### src/rtl/dmem_arbiter.sv
// ============================================================================
// Module   : dmem_arbiter
// Purpose  : Two-port arbiter and access sequencer for a word-wide data memory.
// Revision : 1.0
// ============================================================================
`default_nettype none

module dmem_arbiter #(
    parameter bit RR_EN = 1'b1
) (
    input  logic        clk,
    input  logic        rst,
    input  logic        p0_req,
    input  logic        p0_we,
    input  logic [2:0]  p0_funct3,
    input  logic [31:0] p0_addr,
    input  logic [31:0] p0_wdata,
    output logic        p0_gnt,
    output logic        p0_done,
    output logic        p0_err,
    output logic [31:0] p0_rdata,
    input  logic        p1_req,
    input  logic        p1_we,
    input  logic [2:0]  p1_funct3,
    input  logic [31:0] p1_addr,
    input  logic [31:0] p1_wdata,
    output logic        p1_gnt,
    output logic        p1_done,
    output logic        p1_err,
    output logic [31:0] p1_rdata,
    output logic        mem_read,
    output logic        mem_write,
    output logic [31:0] mem_addr,
    output logic [31:0] mem_wdata,
    input  logic [31:0] mem_rdata,
    output logic        busy
);

    typedef enum logic [2:0] {
        S_IDLE   = 3'd0,
        S_RD     = 3'd1,
        S_WR     = 3'd2,
        S_RMW_RD = 3'd3,
        S_RMW_WR = 3'd4,
        S_DONE   = 3'd5
    } state_t;

    state_t      r_state;
    logic        r_last;     // 1 = port 1 was granted last
    logic        r_port;
    logic [2:0]  r_funct3;
    logic [31:0] r_addr;
    logic [31:0] r_wdata;
    logic [31:0] r_word;
    logic [31:0] r_rdata;
    logic        r_err;

    logic        w_idle;
    logic        w_any;
    logic        w_pick1;
    logic        w_we;
    logic [2:0]  w_funct3;
    logic [31:0] w_addr;
    logic [31:0] w_wdata;
    logic        w_illegal;
    logic        w_done;

    function automatic logic f_illegal(input logic we, input logic [2:0] f3,
                                       input logic [1:0] a);
        logic v_bad;
        case (f3)
            3'b000:  v_bad = 1'b0;
            3'b001:  v_bad = a[0];
            3'b010:  v_bad = |a;
            3'b100:  v_bad = we;
            3'b101:  v_bad = we | a[0];
            default: v_bad = 1'b1;
        endcase
        return v_bad;
    endfunction

    function automatic logic [31:0] f_load(input logic [2:0] f3, input logic [1:0] lane,
                                           input logic [31:0] word);
        logic [31:0] v_sh;
        logic [31:0] v_out;
        v_sh = word >> {lane, 3'b000};
        case (f3)
            3'b000:  v_out = {{24{v_sh[7]}}, v_sh[7:0]};
            3'b001:  v_out = {{16{v_sh[15]}}, v_sh[15:0]};
            3'b100:  v_out = {24'd0, v_sh[7:0]};
            3'b101:  v_out = {16'd0, v_sh[15:0]};
            default: v_out = word;
        endcase
        return v_out;
    endfunction

    function automatic logic [31:0] f_merge(input logic [2:0] f3, input logic [1:0] lane,
                                            input logic [31:0] word, input logic [31:0] wd);
        logic [31:0] v_out;
        v_out = word;
        case (f3[1:0])
            2'b00:   v_out[{lane, 3'b000} +: 8] = wd[7:0];
            2'b01:   v_out[{lane[1], 4'b0000} +: 16] = wd[15:0];
            default: v_out = wd;
        endcase
        return v_out;
    endfunction

    // Port 1 wins only when alone, or when round-robin says it is its turn.
    always_comb begin
        w_idle    = (r_state == S_IDLE) && !rst;
        w_any     = p0_req | p1_req;
        w_pick1   = p1_req && (!p0_req || (RR_EN && !r_last));
        p0_gnt    = w_idle && p0_req && !w_pick1;
        p1_gnt    = w_idle && w_pick1;
        w_we      = w_pick1 ? p1_we     : p0_we;
        w_funct3  = w_pick1 ? p1_funct3 : p0_funct3;
        w_addr    = w_pick1 ? p1_addr   : p0_addr;
        w_wdata   = w_pick1 ? p1_wdata  : p0_wdata;
        w_illegal = f_illegal(w_we, w_funct3, w_addr[1:0]);
    end

    always_ff @(posedge clk) begin
        if (rst) begin
            r_state  <= S_IDLE;
            r_last   <= 1'b1;
            r_port   <= 1'b0;
            r_funct3 <= 3'd0;
            r_addr   <= 32'd0;
            r_wdata  <= 32'd0;
            r_word   <= 32'd0;
            r_rdata  <= 32'd0;
            r_err    <= 1'b0;
        end else begin
            case (r_state)
                S_IDLE: begin
                    if (w_any) begin
                        r_port   <= w_pick1;
                        r_last   <= w_pick1;
                        r_funct3 <= w_funct3;
                        r_addr   <= w_addr;
                        r_wdata  <= w_wdata;
                        r_err    <= w_illegal;
                        r_rdata  <= 32'd0;
                        if (w_illegal)
                            r_state <= S_DONE;
                        else if (!w_we)
                            r_state <= S_RD;
                        else if (w_funct3 == 3'b010)
                            r_state <= S_WR;
                        else
                            r_state <= S_RMW_RD;
                    end
                end
                S_RD: begin
                    r_rdata <= f_load(r_funct3, r_addr[1:0], mem_rdata);
                    r_state <= S_DONE;
                end
                S_WR:     r_state <= S_DONE;
                S_RMW_RD: begin
                    r_word  <= mem_rdata;
                    r_state <= S_RMW_WR;
                end
                S_RMW_WR: r_state <= S_DONE;
                S_DONE: begin
                    r_err   <= 1'b0;
                    r_rdata <= 32'd0;
                    r_state <= S_IDLE;
                end
                default:  r_state <= S_IDLE;
            endcase
        end
    end

    always_comb begin
        w_done    = (r_state == S_DONE);
        p0_done   = w_done && !r_port;
        p1_done   = w_done && r_port;
        p0_err    = p0_done && r_err;
        p1_err    = p1_done && r_err;
        p0_rdata  = p0_done ? r_rdata : 32'd0;
        p1_rdata  = p1_done ? r_rdata : 32'd0;
        mem_read  = (r_state == S_RD) || (r_state == S_RMW_RD);
        mem_write = (r_state == S_WR) || (r_state == S_RMW_WR);
        mem_addr  = (mem_read || mem_write) ? {r_addr[31:2], 2'b00} : 32'd0;
        case (r_state)
            S_WR:     mem_wdata = r_wdata;
            S_RMW_WR: mem_wdata = f_merge(r_funct3, r_addr[1:0], r_word, r_wdata);
            default:  mem_wdata = 32'd0;
        endcase
        busy      = (r_state != S_IDLE);
    end

endmodule

`default_nettype wire

### config.mk
export PLATFORM = ihp-sg13g2
export DESIGN_NAME = dmem_arbiter
export DESIGN_NICKNAME = d
export VERILOG_FILES = /design/src/rtl/dmem_arbiter.sv
export SDC_FILE = /design/constraint.sdc
export NUM_CORES = 1
export LEC_CHECK = 0
export ABC_CLOCK_PERIOD_IN_PS = 1300
export BUFFER_PORTS_ARGS = -buffer_cell sg13g2_buf_2
export CAP_MARGIN = 30
export CORE_MARGIN = 35
export CORE_UTILIZATION = 32
export CTS_CLUSTER_SIZE = 5
export DETAILED_ROUTE_END_ITERATION = 16
export PLACE_DENSITY = 0.56
export SETUP_SLACK_MARGIN = 0.05
export SYNTH_ARGS = -nofsm -noshare
export SYNTH_HDL_FRONTEND = slang
export SYNTH_SLANG_ARGS = --single-unit
### constraint.sdc
create_clock -name clk -period 1.3 [get_ports clk]
set_input_delay 0.13 -clock clk [delete_from_list [all_inputs] [get_ports clk]]
set_output_delay 0.13 -clock clk [all_outputs]
set_load 0.05 [all_outputs]
==> metrics.txt, run 1 <==
WL/cell=around 32 um; initial detailed-routing violation count=464; Syn-to-layout area delta=62.5%; first-pass GRT wire length=78400 um; crit path launch type=flip-flop; critical path capture point type=output pin; share of layout cells above drive strength 1=39.3%; CTS Buf Count=49; clk sink count=137; clk_skew=roughly 0.010 ns; WHS Endpoint=r_word[18]$_SDFFE_PP0P_; largest net degree at the start of global routing=17; DIE WIDTH=slightly below 300 um; Logic pwr share=a little over a quarter; Routed Antenna Nets=0; final worst-path setup slack=-0.244 ns; clock period minus worst slack=1.54 ns; sequential share of the synthesized area=41.0%; synth warn=1; IO Pins=approximately 310; Max-Cap Viols=0; Leak=1770 nW; Synth cell types=36; final period utilization=119%; failing checks=max-fanout violations, negative setup slack; final WL=~56000 um; synthesized area=16400 um2; gpl congestion=0.592; multiplexer area fraction after synthesis=slightly below 9%; routed vias=9718; Max-slew headroom=83.9%; clock root buffer=buf_8; Arrival @ worst endpoint=about 1.4 ns; post-synthesis simple-gate area fraction=28.1%; #FFs+latches synth=~140; # rows=59; main combinational cell family by area after synthesis=simple AND/OR/NAND/NOR gates; gr ovfl total=0; initial antenna violation count=0; RSZ-0062 raised after global routing=true; HP Start=mem_rdata[18]; via/cell ratio=between 5 and 6; DRC=0; Peak VDD IR=26.5 mV; Clock Power Share=roughly 33%; post-synthesis compound-gate area fraction=13.6%; first-pass detailed-route iteration total=5; final setup violation count=198; reg-to-reg critical path endpoint=r_wdata[9]$_SDFFE_PP0P_; slew of the pin with the lowest slew margin=0.403 ns; pins over their fanout limit=1; Diodes inserted=0; CTS tree=done; Worst EP required=~1.2 ns; Pwr Density=~600 nW/um2; Initial Util=roughly 32%; wire length on Metal2=28200 um; die extent in y=296 um; Flop pwr share=40.6%; area taken by multi-input logic gates=just under 9000 um2; WS Path Type=reg -> out; Port Buffer Count=306; Int Power=12.2 mW; Syn Area/Cell=around 15 um2; vias in the first global route=10000; switching part of the total=24.5%; Clock Pin Slew Worst Setup and Hold Paths=0.02 ns; HPWL after detailed placement=44500 um; status=finished, violations left; RR Startpoint=r_state[2]$_SDFFE_PP0P_; Tapcells=0; synthesized instance count=1093; gr usage total=7.98%; Register Area=around 6700 um2; Tot Pwr=16.2 mW; Clk Latency, worst-skew pair=0.37 ns; Final Max Tran Viols=0; DR WL Metal3=roughly 26000 um; Layout Nets=1912; Metal4 WL post-DR=roughly 1600 um; Hold Fails Final Rpt=0; r2r setup slk=-0.06 ns; Die Area=87800 um2; P_sw=a little under 4 mW; H-Tree Depth=5; filler instances=2752; fmax=648 MHz; Core Util, Final=between 50% and 60%; worst hold path type=in -> reg; worst r2r path cells=12; WHS Path Cells=3; CTS Buffer Depth=3; Setup crit start=r_state[2]$_SDFFE_PP0P_; core area=50400 um2; commonest register cell after synthesis=dfrbpq_1; Max FO, Critical Path=8; post-synthesis xor/xnor area fraction=0%
## cells in the final DEF, fill, tap and decap left out, drive strengths merged
master / count
buf: 586
nor2: 150
tiehi: 137
dfrbpq: 137
nand2: 131
mux2: 78
nor3: 77
and2: 73
a21oi: 69
o21ai: 60
inv: 50
a22oi: 44
nor2b: 38
a221oi: 29
dlygate4sd3: 22
nand3: 20
nand2b: 14
a21o: 12
nand4: 7
nor4: 4
or2: 2
nand3b: 2
tielo: 2
and3: 1
or3: 1
mux4: 1
## Yosys cell counts, types with 2 or more instances
master,number,area (um2)
a21oi_1,67,608
or2_1,2,18.1
inv_1,39,212
a21oi_2,2,29.0
nand3b_1,2,25.4
a21o_1,12,152
buf_1,45,327
nor2b_1,35,318
nor2b_2,3,38.1
nor3_1,46,417
buf_2,37,336
nor2_2,34,370
buf_8,10,236
nor2_1,116,842
o21ai_1,60,544
a221oi_1,29,421
nand2_1,130,943
nor4_1,4,43.5
and2_1,73,662
nand4_1,7,76.2
a22oi_1,44,477
buf_4,4,58.1
dfrbpq_1,137,6710
nor3_2,31,506
nand2b_1,14,127
buf_16,4,181
mux2_1,78,1420
nand3_1,20,181
## layer usage
layer	GRT usage (%)	part of all wire [%]	up-vias
Metal5	0	0.11	-
Metal4	0.129	2.9	10
Metal3	13.7	46	233
Metal2	18.5	51	4473
Metal1	-	-	5002
## how the worst max path moves through the flow
stage          depth (start not counted)                      end  slack (ns)
2_1_floorplan                          6             mem_addr[10]       -0.11
3_3_place_gp                           7  r_addr[29]$_SDFFE_PP0P_       -0.01
3_5_place_dp                           7  r_addr[28]$_SDFFE_PP0P_       -0.03
4_1_cts                                6             mem_wdata[7]       -0.24
5_1_grt                                6             mem_wdata[2]       -0.35
6_report                               6             mem_wdata[7]       -0.24
## cell type report
cell class | instances | area share, %
Sequential cell | 137 | 25.2
Multi-Input combinational cell | 813 | 33.0
Clock buffer | 49 | 5.65
Inverter | 41 | 0.886
Clock inverter | 9 | 0.184
Tie cell | 139 | 3.79
Timing Repair Buffer | 559 | 31.3
## power by group through the flow
stage | clock network (mW) | logic (mW) | registers, mW
finish | 5.27 | 4.35 | 6.58
global route | 5.53 | 4.64 | 6.62
CTS | 5.33 | 3.94 | 6.58
detailed placement | 0 | 3.04 | 6.62
global placement | 0 | 3.02 | 6.61
floorplan | 0 | 2.20 | 6.50
## critical path, cell delays in order, from the launching register on
cell and delay, ns:
dfrbpq_2 0.19, nor2b_2 0.16, buf_2 0.12, o21ai_1 0.05
a21o_2 0.22, o21ai_1 0.13, buf_4 0.17
## stage by stage
step | hold WS (ns) | setup TNS, ns | std cells | worst slack (ns) | instance area (um2)
6_report | 0.0125 | -26.23 | 1747 | -0.244 | 26600
5_1_grt | 0.0120 | -43.20 | 1747 | -0.350 | 26600
4_1_cts | 0.00334 | -26.50 | 1739 | -0.245 | 25400
3_5_place_dp | 0.286 | -0.287 | 1603 | -0.0340 | 20700
3_3_place_gp | 0.289 | -0.0312 | 1603 | -0.00996 | 20700
2_1_floorplan | 0.236 | -2.28 | 1230 | -0.114 | 17500
## sequential cells by signal, indices dropped and copies added (netlist names)
register / count
r_addr: 32
r_err: 1
r_funct3: 3
r_last: 1
r_port: 1
r_rdata: 32
r_state: 3
r_wdata: 32
r_word: 32
## logic make-up after synthesis
family          count (synthesis)
mux                            79
compound gates                214
other cells                     2
flops                         137
simple gates                  520
buf+inv                       141
## what timing repair did
item / in CTS / in global routing
setup endpoints to repair: 184 / 256
pin swaps: 29 / 42
setup buffers: 60 / 17
resized for setup: 354 / 181
hold buffers: 22 / 0
endpoints found under the hold margin: 23 / 0
(Power assumes the default switching activity.)
==> inputs of run 2 (changes only) <==
--- a/config.mk
+++ b/config.mk
@@ -5,7 +5,7 @@
 export SDC_FILE = /design/constraint.sdc
 export NUM_CORES = 1
 export LEC_CHECK = 0
-export ABC_CLOCK_PERIOD_IN_PS = 1300
+export ABC_CLOCK_PERIOD_IN_PS = 1570
 export BUFFER_PORTS_ARGS = -buffer_cell sg13g2_buf_2
 export CAP_MARGIN = 30
 export CORE_MARGIN = 35
==> constraint.sdc (replaced) <==
create_clock -name clk -period 1.57 [get_ports clk]
set_input_delay 0.157 -clock clk [delete_from_list [all_inputs] [get_ports clk]]
set_output_delay 0.157 -clock clk [all_outputs]
set_load 0.05 [all_outputs]
==> run 2 against run 1 <==
The flow finishes with violations (max-fanout violations). Power decreased by 21%. Via count decreased by 3.9%. Cell area decreased by 6.3%. Sequential share of layout area increased by 1.7 points. Critical path type unchanged. Critical endpoint is now mem_wdata[5]. Largest power group unchanged.
==> metrics.txt, run 2 (synthesis results as in run 1) <==
RSZ-0062 raised after global routing=true; Flop pwr share=42.7%; gpl congestion=around 0.60; Layout Nets=1856; WHS Path Cells=3; worst hold path type=in -> reg; via/cell ratio=approximately 5.5; gr usage total=under 10%; Pwr Density=511 nW/um2; final WL=54900 um; status=finished, violations left; r2r setup slk=0.14 ns; Port Buffer Count=306; Int Power=9.65 mW; crit path launch type=flip-flop; commonest non-fill, non-tap cell in the layout=buf_2; CTS Buffer Depth=3; RR Startpoint=r_funct3[0]$_SDFFE_PP0P_; HPWL after detailed placement=44600 um; first-pass GRT wire length=76800 um; CTS Buf Count=49; clk sink count=around 140; Leak=1810 nW; final setup violation count=0; Tapcells=0; critical path's slowest cell=dfrbpq_2; WHS Endpoint=r_word[12]$_SDFFE_PP0P_; IO Pins=about 310; Hold Fails Final Rpt=0; core area=50400 um2; WL/cell=32.5 um; most frequent cells in the layout=buf_2 (201), buf_8 (174), tiehi (137); CTS tree=done; Diodes inserted=0; WS Path Type=reg -> out; Clock Power Share=34.1%; Logic pwr share=23.3%; slew of the pin with the lowest slew margin=0.379 ns; die extent in y=296 um; first-pass detailed-route iteration total=4; Max-slew headroom=84.9%; Syn-to-layout area delta=52.3%; initial antenna violation count=0; Peak VDD IR=27.1 mV; pins over their fanout limit=1; routed vias=9335; Core Util, Final=49.5%; clock root buffer=buf_8; clk_skew=0.00604 ns; Clock Pin Slew Worst Setup and Hold Paths=0.03 ns; crit-path cells=nor2b_2 > buf_1 > nand3_1 > nor2_2 > buf_8 > nand2_1 > o21ai_1 > buf_4; Routed Antenna Nets=0; vias in the first global route=9757; Max FO, Critical Path=8; switching part of the total=about 24%; DRC=0; gr ovfl total=0; final period utilization=99.5%; H-Tree Depth=5; Tot Pwr=12.8 mW; worst r2r path cells=13; Clk Latency, worst-skew pair=0.37 ns; failing checks=max-fanout violations; Arrival @ worst endpoint=1.40 ns; share of layout cells above drive strength 1=about 33%; fmax=640 MHz; max incr delay on CP=0.21 ns; Max-Cap Viols=0; largest net degree at the start of global routing=17; clock period minus worst slack=1.56 ns; initial detailed-routing violation count=about 480; DIE WIDTH=296 um; Die Area=roughly 88000 um2; Initial Util=32.5%; # rows=59; critical path capture point type=output pin; P_sw=3.11 mW; reg-to-reg critical path endpoint=r_rdata[24]$_SDFFE_PP0P_; HP Start=mem_rdata[12]; Final Max Tran Viols=0; Worst EP required=around 1.4 ns
run 2: changes by cell type in the layout (fill, tap and decap cells not counted), sizes merged:
cell,previous run,this run
buf,586,537
dlygate4sd3,22,15
run 2: worst max path at each step:
stage,startpoint,endpoint,slack [ns],cells after the start
final,r_state[2]$_SDFFE_PP0P_,mem_wdata[5],0.008,8
after global routing,r_addr[1]$_SDFFE_PP0P_,mem_wdata[4],-0.10,6
after CTS,r_state[2]$_SDFFE_PP0P_,mem_wdata[0],-0.03,8
after detailed placement,r_state[2]$_SDFFE_PP0P_,p0_rdata[23],0.16,7
after global placement,p0_req,r_addr[30]$_SDFFE_PP0P_,0.20,8
after floorplan,r_state[2]$_SDFFE_PP0P_,p0_gnt,0.13,4
run 2: through the flow:
stage	cell area [um2]	cells	setup TNS, ns	hold WS (ns)	setup slack [ns]
after floorplan	17400	1230	0	0.263	0.131
after global placement	20200	1580	0	0.290	0.198
after detailed placement	20200	1580	0	0.292	0.163
after CTS	23700	1682	-0.191	0.00919	-0.0297
after global routing	25000	1691	-4.64	0.0173	-0.102
final	25000	1691	0	0.0306	0.00824
run 2: repair_timing:
item	in CTS	in global routing
endpoints found under the setup margin	132	170
hold buffers	15	0
pin swaps	32	16
hold endpoints to repair	15	0
gates resized for setup	241	153
setup buffers	30	10
run 2: routing by layer:
metal / wire (um) / global-route usage (%) / part of all wire (%)
Metal5: 10 / 0 / 0.018
Metal4: 1500 / 0.252 / 2.7
Metal3: 25500 / 13.4 / 46
Metal2: 27900 / 18.2 / 51
run 2: critical path, delay by kind of cell (launching register included):
kind	cells	cell delay, ns
flip-flops	1	0.21
AO/OA/AOI/OAI	1	0.05
AND/OR/NAND/NOR	4	0.41
buffers and inverters	3	0.37
run 2: cell type report:
type | count | area, um2
fill | 2945 | 25500
multi-input combinational | 813 | 8480
timing repair buffer | 503 | 6960
sequential | 137 | 6720
clock buffer | 49 | 1500
tie | 139 | 1010
inverter | 41 | 238
clock inverter | 9 | 49.0
run 2: power groups by stage:
stage	combinational, mW	clock (mW)	sequential, mW
2_1_floorplan	1.78	0	5.38
3_3_place_gp	2.36	0	5.47
3_5_place_dp	2.38	0	5.47
4_1_cts	2.71	4.39	5.44
5_1_grt	3.20	4.58	5.48
6_report	2.97	4.35	5.44
==> inputs of run 3 (changes only) <==
--- a/config.mk
+++ b/config.mk
@@ -5,14 +5,15 @@
 export SDC_FILE = /design/constraint.sdc
 export NUM_CORES = 1
 export LEC_CHECK = 0
+export ABC_AREA = 1
 export ABC_CLOCK_PERIOD_IN_PS = 1570
 export BUFFER_PORTS_ARGS = -buffer_cell sg13g2_buf_2
 export CAP_MARGIN = 30
 export CORE_MARGIN = 35
-export CORE_UTILIZATION = 32
+export CORE_UTILIZATION = 50
 export CTS_CLUSTER_SIZE = 5
 export DETAILED_ROUTE_END_ITERATION = 16
-export PLACE_DENSITY = 0.56
+export PLACE_DENSITY = 0.82
 export SETUP_SLACK_MARGIN = 0.05
 export SYNTH_ARGS = -nofsm -noshare
 export SYNTH_HDL_FRONTEND = slang
==> run 3 against run 2 <==
The run ends with max-fanout violations, negative setup slack unresolved. Routed wire length rose by 20%. Area after synthesis fell by 4.9%. Flip-flop and latch count did not move. Maximum frequency fell by 9.0%. Register-to-register slack got worse by 0.06 ns. Synthesized cell count rose by 7.2%. First-iteration DRC count rose to 2.7 times the previous value. Largest cell class is now buffers. Highest routed layer unchanged.
==> metrics.txt, run 3 <==
filler instances=918; area share of the largest cell type after synthesis=43.1%; Syn-to-layout area delta=64.4%; first-pass detailed-route iteration total=5; vias in the first global route=~11000; WS Path Type=reg -> out; Finished Layout Cells=1868; WL/cell=between 30 and 40 um; P_sw=between 5 and 6 mW; first-pass GRT wire length=roughly 85000 um; clock period minus worst slack=1.72 ns; Port Buffer Count=306; RSZ-0062 raised after global routing=true; gr usage total=12.4%; clock root buffer=buf_8; Setup crit start=r_funct3[0]$_SDFFE_PP0P_; IO Pins=309; Initial Util=a little over half; final WL=66000 um; Flop pwr share=36.3%; r2r setup slk=0.08 ns; Clk Latency, worst-skew pair=0.37 ns; clk_skew=0.0104 ns; share of layout cells above drive strength 1=31.9%; reg-to-reg critical path endpoint=r_rdata[25]$_SDFFE_PP0P_; commonest register cell after synthesis=dfrbpq_1; Arrival @ worst endpoint=about 1.6 ns; CP endpoint=mem_wdata[22]; CTS Buffer Depth=3; H-Tree Depth=5; DIE WIDTH=247 um; Die Area=60800 um2; critical path capture point type=output pin; HPWL after detailed placement=42000 um; Cell Count Post-Placement=1660; clk sink count=137; Area contributors post-synth=dfrbpq_1 (43%), nand2_1 (9.9%), a21oi_1 (7.6%); pins over their fanout limit=1; Final Max Tran Viols=0; crit path launch type=flip-flop; cell taking the most area after synthesis=dfrbpq_1; Synth cell types=30; DRC=0; most frequent cells in the layout=buf_2 (206), nand2_1 (193), inv_1 (153); Routed Antenna Nets=0; routed vias=roughly 12000; final period utilization=109%; commonest non-fill, non-tap cell in the layout=buf_2; Fin Setup TNS=-3.95 ns; #FFs+latches synth=137; sequential share of the synthesized area=43.1%; worst r2r path cells=9; gpl congestion=between 0.6 and 0.7; most common library cells after synthesis=nand2_1 (213), inv_1 (151), dfrbpq_1 (137), a21oi_1 (131), nor2_1 (115); Layout Nets=2033; Syn Area/Cell=13.3 um2; worst hold path type=in -> reg; RR Startpoint=r_state[2]$_SDFFE_PP0P_; final worst-path setup slack=-0.147 ns; fmax=582 MHz; Peak VDD IR=20.7 mV; synthesized instance count=1172; pre-CTS setup slack=0.0453 ns; Tot Pwr=17.2 mW; Pwr Density=670 nW/um2; status=finished, violations left; gr ovfl total=0; Leak=583 nW; Clock Pin Slew Worst Setup and Hold Paths=about 0.020 ns; Max FO, Critical Path=7; initial antenna violation count=0; Hold Fails Final Rpt=0; CTS tree=done; via/cell ratio=6.32; Logic pwr share=about 38%; core area=30000 um2; Core Util, Final=85.5%; synth warn=1; synthesized area=15600 um2; Diodes inserted=0; Tapcells=0; Max-slew headroom=between 80% and 90%; initial detailed-routing violation count=1306; most frequent cell after synthesis=nand2_1; die extent in y=247 um; slew of the pin with the lowest slew margin=0.316 ns; final setup violation count=56; # rows=45; Clock Power Share=25.9%; Worst EP required=between 1 and 1.5 ns; Max-Cap Viols=0; failing checks=max-fanout violations, negative setup slack; Int Power=11.4 mW; switching part of the total=around a third; largest net degree at the start of global routing=17; CTS Buf Count=just under 50
-- run 3: cell types whose count changed after synthesis, sizes merged, moves of 54 or more --
cell,before,now
a21oi,69,144
mux2,78,0
inv,41,161
nand2,131,228
o21ai,60,114
nor3,77,15
and2,73,0
-- run 3: stage by stage --
stage	cell area (um2)	hold WS [ns]
4_1_cts	24000	0.0000645
2_1_floorplan	16600	0.256
3_3_place_gp	19500	0.293
5_1_grt	25600	0.00204
3_5_place_dp	19500	0.300
6_report	25600	0.0108
-- run 3: routing by layer --
metal / wire length (um) / GRT usage (%) / share of wire, %
Metal3: 28500 / 20.2 / 43
Metal2: 30200 / 29.4 / 46
Metal5: 403 / 0.124 / 0.61
Metal4: 6900 / 0.607 / 10
-- run 3: worst min path at each step --
stage / from / end / slack, ns / cells past startpoint
finish: p1_addr[25] / r_addr[25]$_SDFFE_PP0P_ / 0.01 / 3
floorplan: mem_rdata[3] / r_word[3]$_SDFFE_PP0P_ / 0.26 / 2
global route: p1_wdata[30] / r_wdata[30]$_SDFFE_PP0P_ / 0.002 / 3
detailed placement: r_rdata[2]$_SDFFE_PP0P_ / r_rdata[2]$_SDFFE_PP0P_ / 0.30 / 2
global placement: r_rdata[2]$_SDFFE_PP0P_ / r_rdata[2]$_SDFFE_PP0P_ / 0.29 / 2
CTS: p0_addr[28] / r_addr[28]$_SDFFE_PP0P_ / 0.00006 / 3
-- run 3: worst max-delay path: stages (launching register included) --
cell	delay (ns)
dfrbpq_2	0.20
nor2_2	0.10
inv_2	0.06
o21ai_1	0.10
buf_4	0.14
buf_8	0.08
nand3_1	0.08
o21ai_1	0.09
nand2_1	0.11
o21ai_1	0.07
buf_4	0.16
-- run 3: cell families after synthesis --
logic type	Yosys count	synth area share, %
flops	137	43.1
buf+inv	254	12.0
compound gates	351	23.3
other cells	2	0.0932
simple gates	428	21.5
-- run 3: layout make-up --
| type | count | area [um2] | area share, % |
|---|---|---|---|
| timing repair buffer | 594 | 7950 | 31.0 |
| multi-input combinational | 779 | 7430 | 29.0 |
| sequential | 137 | 6720 | 26.2 |
| clock buffer | 49 | 1500 | 5.87 |
| tie | 139 | 1010 | 3.94 |
| inverter | 161 | 954 | 3.73 |
| clock inverter | 9 | 49.0 | 0.191 |
-- run 3: power groups by stage --
stage / Sequential, mW / Clock [mW] / Combinational [mW]
global placement: 6.17 / 0 / 4.44
CTS: 6.18 / 4.37 / 5.12
detailed placement: 6.20 / 0 / 4.53
finish: 6.22 / 4.44 / 6.50
floorplan: 6.04 / 0 / 3.34
global route: 6.27 / 4.63 / 6.87
-- run 3: what timing repair did --
| action | in CTS | in global routing |
|---|---|---|
| setup endpoints to repair | 127 | 138 |
| setup buffers | 23 | 34 |
| pin swaps | 14 | 25 |
| gates resized for setup | 232 | 206 |
| hold buffers | 95 | 2 |
| endpoints found under the hold margin | 76 | 2 |
